### config.mk
export PLATFORM = ihp-sg13g2
export DESIGN_NAME = hazard_scoreboard
export DESIGN_NICKNAME = d
export VERILOG_FILES = /design/src/rtl/hazard_scoreboard.sv
export SDC_FILE = /design/constraint.sdc
export NUM_CORES = 1
export LEC_CHECK = 0
export ABC_AREA = 0
export CAP_MARGIN = 20
export CORE_UTILIZATION = 35
export DETAILED_ROUTE_END_ITERATION = 10
export DONT_BUFFER_PORTS = 1
export PLACE_DENSITY = 0.55
export SYNTH_ARGS = -nofsm -noshare
export SYNTH_HDL_FRONTEND = slang
export SYNTH_SLANG_ARGS = --single-unit
### constraint.sdc
create_clock -name clk -period 2.9 [get_ports clk]
set_input_delay 0.145 -clock clk [delete_from_list [all_inputs] [get_ports clk]]
set_output_delay 0.145 -clock clk [all_outputs]
set_load 0.01 [all_outputs]
### src/rtl/hazard_scoreboard.sv
// Pipeline hazard scoreboard: tracks EX/MEM/WB shadow state to generate stall,
// bubble, flush and forwarding controls for a five-stage in-order pipeline.
module hazard_scoreboard #(
  parameter int AW     = 5,
  parameter int MC_LAT = 4,
  parameter int CW     = 32
) (
  input  logic          clk,
  input  logic          reset,
  input  logic          id_valid,
  input  logic [AW-1:0] id_rs1,
  input  logic [AW-1:0] id_rs2,
  input  logic          id_use_rs1,
  input  logic          id_use_rs2,
  input  logic [AW-1:0] id_rd,
  input  logic          id_regwrite,
  input  logic          id_memread,
  input  logic          id_multicycle,
  input  logic          branch_taken,
  output logic          pc_write_en,
  output logic          if_id_write_en,
  output logic          id_ex_bubble,
  output logic          ex_hold,
  output logic          flush_if_id,
  output logic          flush_id_ex,
  output logic          flush_ex_mem,
  output logic [1:0]    fwd_a,
  output logic [1:0]    fwd_b,
  output logic          mc_busy,
  output logic [CW-1:0] stall_cnt,
  output logic [CW-1:0] flush_cnt
);

  typedef struct packed {
    logic          valid;
    logic [AW-1:0] rd;
    logic          regwrite;
    logic          memread;
  } wstage_t;

  typedef struct packed {
    logic          valid;
    logic [AW-1:0] rd;
    logic          regwrite;
    logic          memread;
    logic [AW-1:0] rs1;
    logic [AW-1:0] rs2;
    logic          use_rs1;
    logic          use_rs2;
    logic          multicycle;
  } exstage_t;

  typedef enum logic [1:0] {
    MODE_ADV      = 2'd0,
    MODE_LOAD_USE = 2'd1,
    MODE_MC_HOLD  = 2'd2,
    MODE_FLUSH    = 2'd3
  } mode_e;

  localparam logic [3:0] MC_LAST = 4'(MC_LAT - 1);
  localparam logic [1:0] FWD_RF  = 2'b00;
  localparam logic [1:0] FWD_MEM = 2'b10;
  localparam logic [1:0] FWD_WB  = 2'b01;

  exstage_t      ex_q, ex_d, id_ex_s;
  wstage_t       mem_q, mem_d, wb_q, wb_d;
  logic [3:0]    mc_cnt_q, mc_cnt_d;
  logic [CW-1:0] stall_cnt_q, stall_cnt_d;
  logic [CW-1:0] flush_cnt_q, flush_cnt_d;
  logic          load_use_s, mc_hold_s;
  mode_e         mode_s;
  logic          unused_memread;

  // A producer in a later stage feeds an EX source; x0 is hard-wired and never forwards.
  function automatic logic src_hit(input wstage_t stg, input logic [AW-1:0] rs, input logic use_rs);
    return stg.valid & stg.regwrite & (stg.rd != '0) & (stg.rd == rs) & use_rs;
  endfunction

  function automatic wstage_t ex_to_w(input exstage_t e);
    wstage_t w;
    w.valid    = e.valid;
    w.rd       = e.rd;
    w.regwrite = e.regwrite;
    w.memread  = e.memread;
    return w;
  endfunction

  // Hazard detection and priority resolution
  always_comb begin
    load_use_s = ex_q.valid & ex_q.memread & (ex_q.rd != '0) & id_valid &
                 ((id_use_rs1 & (id_rs1 == ex_q.rd)) | (id_use_rs2 & (id_rs2 == ex_q.rd)));
    mc_hold_s  = ex_q.valid & ex_q.multicycle & (mc_cnt_q != MC_LAST);
    if (branch_taken) begin
      mode_s = MODE_FLUSH;
    end else if (mc_hold_s) begin
      mode_s = MODE_MC_HOLD;
    end else if (load_use_s) begin
      mode_s = MODE_LOAD_USE;
    end else begin
      mode_s = MODE_ADV;
    end
  end

  // ID fields captured into EX; an empty slot enters as an all-zero bubble
  always_comb begin
    id_ex_s = '0;
    if (id_valid) begin
      id_ex_s.valid      = 1'b1;
      id_ex_s.rd         = id_rd;
      id_ex_s.regwrite   = id_regwrite;
      id_ex_s.memread    = id_memread;
      id_ex_s.rs1        = id_rs1;
      id_ex_s.rs2        = id_rs2;
      id_ex_s.use_rs1    = id_use_rs1;
      id_ex_s.use_rs2    = id_use_rs2;
      id_ex_s.multicycle = id_multicycle;
    end else begin
      id_ex_s = '0;
    end
  end

  // Pipeline control outputs
  always_comb begin
    pc_write_en    = 1'b1;
    if_id_write_en = 1'b1;
    id_ex_bubble   = 1'b0;
    ex_hold        = 1'b0;
    flush_if_id    = 1'b0;
    flush_id_ex    = 1'b0;
    flush_ex_mem   = 1'b0;
    case (mode_s)
      MODE_FLUSH: begin
        flush_if_id  = 1'b1;
        flush_id_ex  = 1'b1;
        flush_ex_mem = 1'b1;
      end
      MODE_MC_HOLD: begin
        pc_write_en    = 1'b0;
        if_id_write_en = 1'b0;
        ex_hold        = 1'b1;
      end
      MODE_LOAD_USE: begin
        pc_write_en    = 1'b0;
        if_id_write_en = 1'b0;
        id_ex_bubble   = 1'b1;
      end
      MODE_ADV: begin
        pc_write_en    = 1'b1;
        if_id_write_en = 1'b1;
      end
      default: begin
        pc_write_en    = 1'b1;
        if_id_write_en = 1'b1;
      end
    endcase
    mc_busy = ex_q.valid & ex_q.multicycle;
  end

  // Operand forwarding; the younger MEM result wins over WB
  always_comb begin
    if (src_hit(mem_q, ex_q.rs1, ex_q.use_rs1)) begin
      fwd_a = FWD_MEM;
    end else if (src_hit(wb_q, ex_q.rs1, ex_q.use_rs1)) begin
      fwd_a = FWD_WB;
    end else begin
      fwd_a = FWD_RF;
    end
    if (src_hit(mem_q, ex_q.rs2, ex_q.use_rs2)) begin
      fwd_b = FWD_MEM;
    end else if (src_hit(wb_q, ex_q.rs2, ex_q.use_rs2)) begin
      fwd_b = FWD_WB;
    end else begin
      fwd_b = FWD_RF;
    end
  end

  // Shadow-stage next state
  always_comb begin
    ex_d     = ex_q;
    mem_d    = ex_to_w(ex_q);
    wb_d     = mem_q;
    mc_cnt_d = 4'd0;
    case (mode_s)
      MODE_FLUSH: begin
        ex_d  = '0;
        mem_d = '0;
      end
      MODE_MC_HOLD: begin
        ex_d     = ex_q;
        mem_d    = '0;
        mc_cnt_d = mc_cnt_q + 4'd1;
      end
      MODE_LOAD_USE: begin
        ex_d = '0;
      end
      MODE_ADV: begin
        ex_d = id_ex_s;
      end
      default: begin
        ex_d  = '0;
        mem_d = '0;
      end
    endcase
  end

  // Saturating performance counters
  always_comb begin
    if (!pc_write_en && (stall_cnt_q != {CW{1'b1}})) begin
      stall_cnt_d = stall_cnt_q + CW'(1);
    end else begin
      stall_cnt_d = stall_cnt_q;
    end
    if ((mode_s == MODE_FLUSH) && (flush_cnt_q != {CW{1'b1}})) begin
      flush_cnt_d = flush_cnt_q + CW'(1);
    end else begin
      flush_cnt_d = flush_cnt_q;
    end
  end

  // State registers; reset abandons any resident op at once
  always_ff @(posedge clk or posedge reset) begin
    if (reset) begin
      ex_q        <= '0;
      mem_q       <= '0;
      wb_q        <= '0;
      mc_cnt_q    <= 4'd0;
      stall_cnt_q <= '0;
      flush_cnt_q <= '0;
    end else begin
      ex_q        <= ex_d;
      mem_q       <= mem_d;
      wb_q        <= wb_d;
      mc_cnt_q    <= mc_cnt_d;
      stall_cnt_q <= stall_cnt_d;
      flush_cnt_q <= flush_cnt_d;
    end
  end

  assign stall_cnt = stall_cnt_q;
  assign flush_cnt = flush_cnt_q;

  // Load flags are tracked past EX for visibility only.
  assign unused_memread = mem_q.memread ^ wb_q.memread;

endmodule

==> impl_metrics.toml, run 1 <==
[grt]
grt_use_metal2_pct = 15.0
grt_overflow_total = 0
grt_pass1_wl_um = 24600
use_metal3_pct = 9.79
antenna_found_initial = 0
use_metal4_pct = 0
top_usage_layer = "Metal2"
grt_pass1_vias = 3365
grt_usage_pct = 6.07
grt_max_degree = 17

[synthesis]
yosysSeqAreaShare_pct = 58.1
syn_inst = 443
syn_avg_cell_area_sq_um = 19.6
yosysWarningCount = 1
synth_nets = 467
ys_ff_latch = 103
synth_cell_types = 34
synth_area_sq_mm = 0.00868

[placed_design]
globalplace.congestion = 0.506
dp_hpwl_um = 12300
io_buffers = 0

[floorplan]
die_x_um = 192
core_area_sq_mm = 0.0243
die-area_sq_mm = 0.0370
num_rows = 41
io_pins = 100
die_h_um = 192
start_util_pct = 35.7
n_tap_cell = 0

[sta]
finalHoldViolations = 0
fin_crit_ns = 1.74
hold_ws_ns = 0.0395
period_share_pct = 60.1
finalClockSkew_ns = 0.00715
drv_fanout = 1
slew_headroom_pct = 87.4
setup_violations = 0
worstMarginPinSlew_ns = 0.315
rsz0062_at_grt = "no"
final.setup.tns_ns = 0
clock.fmax_ghz = 0.574
finalMaxSlewViolations = 0

[clock_tree]
insertion_delay_ns = 0.30
path_clk_slew_ns = 0.03
cts_buffers = 17
htreeDepth = 4
cts_root_buf = "buf_8"
clock_sinks = 103
clk_path_buf_depth = 2
cts_tree = "done"
cts_resized = 0

[outcome]
violations = "fanout limit"
outcome = "finished with violations"

[final_layout]
diodes = 0
syn2layout_area_growth_pct = 13.3
layout.cells.most_common = "dfrbpq_1"
post-route-util_pct = 40.4
nets = 517
final_cell_mix = "dfrbpq_1 (103), xnor2_1 (53), inv_1 (44), xor2_1 (34)"
drive_gt1_share_pct = 6.80

[power_and_ir_drop]
totalPowerFinal_uw = 3460
irDropWorstVdd_uv = 3520
switching_share_pct = 16.1
internal-power_uw = 2900
p_comb_share_pct = 3.6
power_frac_seq_pct = 59.9
clockPowerShare_pct = 36.5
leakage_uw = 0.964
p_sw_uw = 559
p_per_area_mw_per_mm2 = 352

[routing]
wl_per_cell_um = 32.2
drt_iter0_markers = 135
drt-total-wl_um = 16100
vias_per_cell = 6.38
num_vias = 3191
drcViolationCount = 0
antenna_left = 0
first_pass_iters = 4

[setup_path]
critPathArrivalTime_ns = 1.92
worstPathRequired_ns = 3.08
path_max_fanout = 8
critPathCaptureType = "register"
startpoint_type = "register"
worstSetupPathType = "reg2reg"

[hold_path]
hold_path_class = "in2reg"

[job]
maxCapViolCount = 0
-- per-stage QoR --
stage	std cells	worst slack [ns]	area (sq um)
after floorplan	443	0.775	8680
after global placement	453	1.14	8700
after detailed placement	453	1.14	8700
after CTS	500	1.13	9840
after global routing	500	0.964	9840
final	500	1.16	9840
-- timing repair --
| item | 4_1_cts | 5_1_grt |
|---|---|---|
| hold buffers | 21 | 0 |
| setup buffers | 0 | 0 |
| hold endpoints to repair | 23 | 0 |
-- state kept, by name, indices dropped and copies added, names as in the netlist --
name and count:
mc_cnt_q 4, stall_cnt 32, ex_q 21, flush_cnt 32, mem_q 7, wb_q 7
-- synthesized netlist by cell type --
cell | count | area share (%)
dfrbpq_1 | 103 | 58
nor4_2 | 1 | 0.25
nor4_1 | 8 | 1.0
xnor2_1 | 53 | 8.9
nor2b_1 | 4 | 0.42
nor3_2 | 4 | 0.75
and4_2 | 1 | 0.19
nand4_1 | 18 | 2.3
nand2_2 | 1 | 0.13
and2_1 | 17 | 1.8
buf_2 | 4 | 0.42
nand2_1 | 29 | 2.4
buf_1 | 7 | 0.59
or2_1 | 2 | 0.21
a22oi_1 | 21 | 2.6
inv_4 | 1 | 0.13
xor2_1 | 34 | 5.7
and3_2 | 1 | 0.15
nor3_1 | 10 | 1.0
nand2b_1 | 6 | 0.63
a21oi_2 | 4 | 0.67
a21oi_1 | 6 | 0.63
inv_2 | 1 | 0.084
and2_2 | 1 | 0.13
mux2_1 | 3 | 0.63
nand3_1 | 29 | 3.0
nor2b_2 | 1 | 0.15
nor2_2 | 1 | 0.13
inv_1 | 35 | 2.2
buf_8 | 3 | 0.82
nor2_1 | 20 | 1.7
and3_1 | 4 | 0.59
a21o_1 | 2 | 0.29
and4_1 | 8 | 1.3
-- worst max-delay path, stage by stage, from the launching register on --
cell and delay [ns]:
dfrbpq_1 0.23, xor2_1 0.13, nor4_1 0.18, a22oi_1 0.13, a21oi_2 0.20, inv_4 0.09, a21oi_2 0.15, buf_1 0.21
nand4_1 0.18, xnor2_1 0.12
-- worst paths after layout --
kind | start | to | slack [ns] | cells past startpoint
setup / recovery | ex_q[16] | stall_cnt[8] | 1.16 | 9
hold / removal | branch_taken | flush_cnt[8] | 0.04 | 3
setup reg to reg | ex_q[16] | stall_cnt[8] | 1.16 | 9
hold reg to reg | mem_q[1] | wb_q[1] | 0.20 | 0
max in group asynchronous | reset | ex_q[3] | 1.98 | 4
min in group asynchronous | reset | stall_cnt[0] | 0.10 | 1
-- kinds of logic (layout without fill, tap and decap cells) --
| family | count (synthesis) | count (layout) | synth area share [%] |
|---|---|---|---|
| mux | 3 | 3 | 0.627 |
| compound gates | 33 | 33 | 4.21 |
| simple gates | 166 | 166 | 18.2 |
| xor+xnor | 87 | 87 | 14.5 |
| flops | 103 | 103 | 58.1 |
| buf+inv | 51 | 108 | 4.22 |
-- cell type report --
type / count / area [sq um]
sequential: 103 / 5050
timing repair buffer: 45 / 517
fill: 1456 / 14500
clock buffer: 17 / 749
clock inverter: 9 / 49.0
multi-input combinational: 289 / 3270
inverter: 37 / 209
-- per-layer routing --
metal	vias up	routed length (um)
Metal1	1681	-
Metal2	1489	8810
Metal3	21	7170
Metal4	0	108
Metal5	-	0
-- power groups by stage --
stage	combinational (uW)	sequential [uW]	clock (uW)
2_1_floorplan	86.8	2070	0
3_5_place_dp	106	2100	0
6_report	125	2070	1260
5_1_grt	142	2090	1350
3_3_place_gp	104	2100	0
4_1_cts	126	2080	1300
(Power assumes the default switching activity.)
==> run 2, diff against run 1 <==
Clock period 2.9 ns to 1.75 ns, I/O delays scaled along.
==> impl_metrics.toml, run 2 (synthesized netlist as in run 1, its figures left out) <==
[floorplan]
core_area_sq_mm = 0.0243
num_rows = 41
die_h_um = 192
n_tap_cell = 0
io_pins = 100
die_x_um = 192
start_util_pct = 35.7
die-area_sq_mm = 0.0370

[hold_path]
hold_path_class = "in2reg"

[power_and_ir_drop]
totalPowerFinal_uw = 5740
p_per_area_mw_per_mm2 = 574
irDropWorstVdd_uv = 6680
leakage_uw = 0.957

[sta]
finalClockSkew_ns = 0.00463
fin_crit_ns = 1.59
finalMaxSlewViolations = 0
rsz0062_at_grt = "no"
finalHoldViolations = 0
slew_headroom_pct = 85.0
final.setup.tns_ns = 0
worstMarginPinSlew_ns = 0.377
clock.fmax_ghz = 0.628
drv_fanout = 1
setup_violations = 0
period_share_pct = 91.0

[outcome]
outcome = "finished with violations"
violations = "fanout limit"

[routing]
drt-total-wl_um = 16100
wl_per_cell_um = 31.2
metal4_length_um = 290
drcViolationCount = 0
drt_iter0_markers = 117
first_pass_iters = 4
wl_metal2_um = 8850
antenna_left = 0
vias_per_cell = 6.23
num_vias = 3217
metal3WireLength_um = 6980

[setup_path]
startpoint_type = "register"
crit_end = "stall_cnt[3]"
r2r_setup_slack_ns = 0.16
startpoint = "ex_q[17]"
critPathCaptureType = "register"
path_max_fanout = 8
rr_startpoint = "ex_q[17]"
path_delay_family = "compound AO/OA/AOI/OAI gates"
reg2regPathDepth = 9
crit_path_top_delay_cell = "dfrbpq_1"
critPathBufInv = 2
worstPathRequired_ns = 1.93
worstSetupPathType = "reg2reg"
cp_common_cell = "a21oi_2"
r2r_end = "stall_cnt[3]"
critPathMaxStageDelay_ns = 0.23
path_cells = "xor2_1 -> nor4_2 -> a22oi_1 -> a21oi_2 -> inv_4 -> a21oi_2 -> buf_4 -> nand4_1 -> xnor2_1"
cp.depth = 9
critPathArrivalTime_ns = 1.77

[clock_tree]
cts_buffers = 17
cts_resized = 0
clk_path_buf_depth = 2
insertion_delay_ns = 0.30
cts_tree = "done"
clock_sinks = 103
htreeDepth = 4
cts_root_buf = "buf_8"
path_clk_slew_ns = 0.03

[placed_design]
io_buffers = 0
globalplace.congestion = 0.503
dpl-instance-area_sq_mm = 0.00882
dp_hpwl_um = 12300

[final_layout]
diodes = 0
design_area_sq_mm = 0.0100
layout.cells.most_common = "dfrbpq_1"
final_cell_mix = "dfrbpq_1 (103), xnor2_1 (53), inv_1 (43), buf_1 (35), xor2_1 (34)"
syn2layout_area_growth_pct = 15.2
post-route-util_pct = 41.1
drive_gt1_share_pct = 7.36
nets = 533

[job]
maxCapViolCount = 0

[grt]
grt_pass1_vias = 3501
grt_overflow_total = 0
grt_pass1_wl_um = 24900
grt_usage_pct = 6.15
grt_max_degree = 17
antenna_found_initial = 0
-- run 2: layout make-up --
type	instances	area, sq um
fillers	1451	14300
multi-input cells	289	3270
inverters	37	210
clock buffers	17	749
flip-flops and latches	103	5050
repair buffers	61	677
clock inverters	9	49.0
-- run 2: metal layers --
metal   share of wire (%)  up-vias  GRT usage, %
Metal1                  -     1715             -
Metal5                  0        -             0
Metal2                 55     1470          15.6
Metal3                 43       32          9.52
Metal4                1.8        0        0.0723
-- run 2: timing repair --
| action | 4_1_cts | 5_1_grt |
|---|---|---|
| endpoints found under the hold margin | 24 | 0 |
| setup endpoints to repair | 0 | 2 |
| hold buffers | 23 | 0 |
| setup buffers | 0 | 1 |
-- run 2: worst min-delay path by stage --
stage	to	slack, ns	startpoint	cells after the start
finish	flush_cnt[12]	0.03	branch_taken	4
global route	flush_cnt[12]	0.03	branch_taken	4
CTS	mem_q[1]	0.03	branch_taken	3
detailed placement	mem_q[6]	0.17	branch_taken	1
global placement	mem_q[6]	0.17	branch_taken	1
floorplan	wb_q[7]	0.19	mem_q[7]	0
-- run 2: worst min-delay path, stage by stage --
cell and delay, ns:
nand2_1 0.03, a21oi_2 0.03, nor2b_2 0.09, xor2_1 0.05
-- run 2: power breakdown --
| group | internal, uW | switching (uW) |
|---|---|---|
| clock network | 1380 | 703 |
| logic | 111 | 106 |
| registers | 3320 | 114 |
-- run 2: stage by stage --
| step | setup slack, ns | cells | hold WS [ns] |
|---|---|---|---|
| after detailed placement | 0.117 | 466 | 0.169 |
| after global placement | 0.191 | 466 | 0.168 |
| after global routing | 0.0261 | 516 | 0.0256 |
| after CTS | 0.100 | 515 | 0.0286 |
| after floorplan | 0.366 | 443 | 0.193 |
| final | 0.158 | 516 | 0.0292 |
==> run 3, diff against run 2 <==
Settings changed: CTS_CLUSTER_SIZE set to 4, REMOVE_ABC_BUFFERS set to 1.
==> impl_metrics.toml, run 3 (synthesized netlist as in run 1, its figures left out) <==
[routing]
drcViolationCount = 0
drt-total-wl_um = 15900
wl_per_cell_um = 30.5
antenna_left = 0
first_pass_iters = 4
num_vias = 3224
drt_iter0_markers = 159
vias_per_cell = 6.18

[final_layout]
diodes = 0
layout.cells.most_common = "dfrbpq_1"
final_cell_mix = "dfrbpq_1 (103), xnor2_1 (53), buf_1 (45), inv_1 (44), xor2_1 (34)"
syn2layout_area_growth_pct = 15.2
nets = 539
nFillCells = 1470
drive_gt1_share_pct = 6.90

[placed_design]
dp_slack_ns = 0.0996
io_buffers = 0
globalplace.congestion = 0.495
dp_hpwl_um = 12200

[setup_path]
startpoint = "ex_q[19]"
crit_end = "stall_cnt[8]"
reg2regPathDepth = 9
rr_startpoint = "ex_q[19]"
r2r_end = "stall_cnt[8]"
worstSetupPathType = "reg2reg"
r2r_setup_slack_ns = 0.17
worstPathRequired_ns = 1.92
critPathCaptureType = "register"
path_max_fanout = 7
critPathArrivalTime_ns = 1.75
startpoint_type = "register"

[floorplan]
num_rows = 41
start_util_pct = 35.7
die-area_sq_mm = 0.0370
core_area_sq_mm = 0.0243
io_pins = 100
n_tap_cell = 0
die_h_um = 192
die_x_um = 192

[sta]
setup_violations = 0
worstMarginPinSlew_ns = 0.322
slew_headroom_pct = 87.1
setup_slack_ns = 0.174
finalHoldViolations = 0
finalClockSkew_ns = 0.0127
finalMaxSlewViolations = 0
fin_crit_ns = 1.58
clock.fmax_ghz = 0.635
period_share_pct = 90.1
drv_fanout = 1

[clock_tree]
path_clk_slew_ns = 0.03
clock_sinks = 103
cts_buffers = 17
htreeDepth = 4
insertion_delay_ns = 0.31
cts_root_buf = "buf_8"
cts_tree = "done"
clk_path_buf_depth = 2

[grt]
grt_use_metal2_pct = 15.1
grt_usage_pct = 6.00
grt_overflow_total = 0
use_metal3_pct = 9.50
antenna_found_initial = 0
grt_max_degree = 17
use_metal4_pct = 0
grt_pass1_vias = 3484
grt_pass1_wl_um = 24600
top_usage_layer = "Metal2"

[hold_path]
hold_path_class = "in2reg"
min_from = "branch_taken"

[power_and_ir_drop]
p_per_area_mw_per_mm2 = 573
leakage_uw = 0.952
totalPowerFinal_uw = 5730
irDropWorstVdd_uv = 4380

[job]
maxCapViolCount = 0

[outcome]
outcome = "finished with violations"
violations = "fanout limit"
run 3: changes by cell type in the layout (fill, tap and decap cells not counted), sizes merged:
cell         before  now
buf              55   63
dlygate4sd3      23   21
run 3: critical path, stage by stage, from the launching register on:
cell and delay (ns):
dfrbpq_1 0.21, xor2_1 0.13, nor4_1 0.20, a22oi_1 0.13, a21oi_2 0.14, inv_4 0.07
a21oi_2 0.14, buf_2 0.16, nand4_1 0.15, xnor2_1 0.12
run 3: worst min-delay path by stage:
stage | to | slack, ns | depth (start not counted)
CTS | mc_cnt_q[1] | 0.01 | 3
floorplan | mem_q[6] | 0.15 | 1
detailed placement | flush_ex_mem | 0.18 | 0
finish | mc_cnt_q[0] | 0.004 | 3
global route | mc_cnt_q[1] | 0.03 | 3
global placement | flush_ex_mem | 0.18 | 0
run 3: metrics by stage:
step	area [sq um]	hold slack, ns	TNS (ns)	std cells	utilization (%)
final	10000	0.00351	0	522	41.1
after global placement	8810	0.175	0	469	36.2
after CTS	9950	0.0121	0	516	40.9
after global routing	10000	0.0347	-0.00877	522	41.1
after detailed placement	8810	0.175	0	469	36.2
after floorplan	8520	0.146	-32.66	429	-
run 3: area by class of cell:
cell class | count | area [sq um] | area share [%]
clock inverters | 9 | 49.0 | 0.490
repair buffers | 67 | 679 | 6.79
flip-flops and latches | 103 | 5050 | 50.5
clock buffers | 17 | 749 | 7.49
inverters | 37 | 209 | 2.09
multi-input cells | 289 | 3270 | 32.7
run 3: routing by layer:
metal / up-vias / wire [um]
Metal1: 1726 / -
Metal4: 0 / 66
Metal3: 13 / 7120
Metal2: 1485 / 8730
Metal5: - / 0
run 3: repair_timing:
action | 4_1_cts | 5_1_grt
setup endpoints to repair | 0 | 8
hold buffers | 21 | 0
endpoints found under the hold margin | 24 | 0
gates resized for setup | 0 | 2
setup buffers | 0 | 6
run 3: report_power, final:
part / internal (uW) / total, uW / switching (uW)
sequential: 3320 / 3440 / 117
combinational: 106 / 213 / 107
clock: 1380 / 2080 / 698
total: 4810 / 5730 / 922
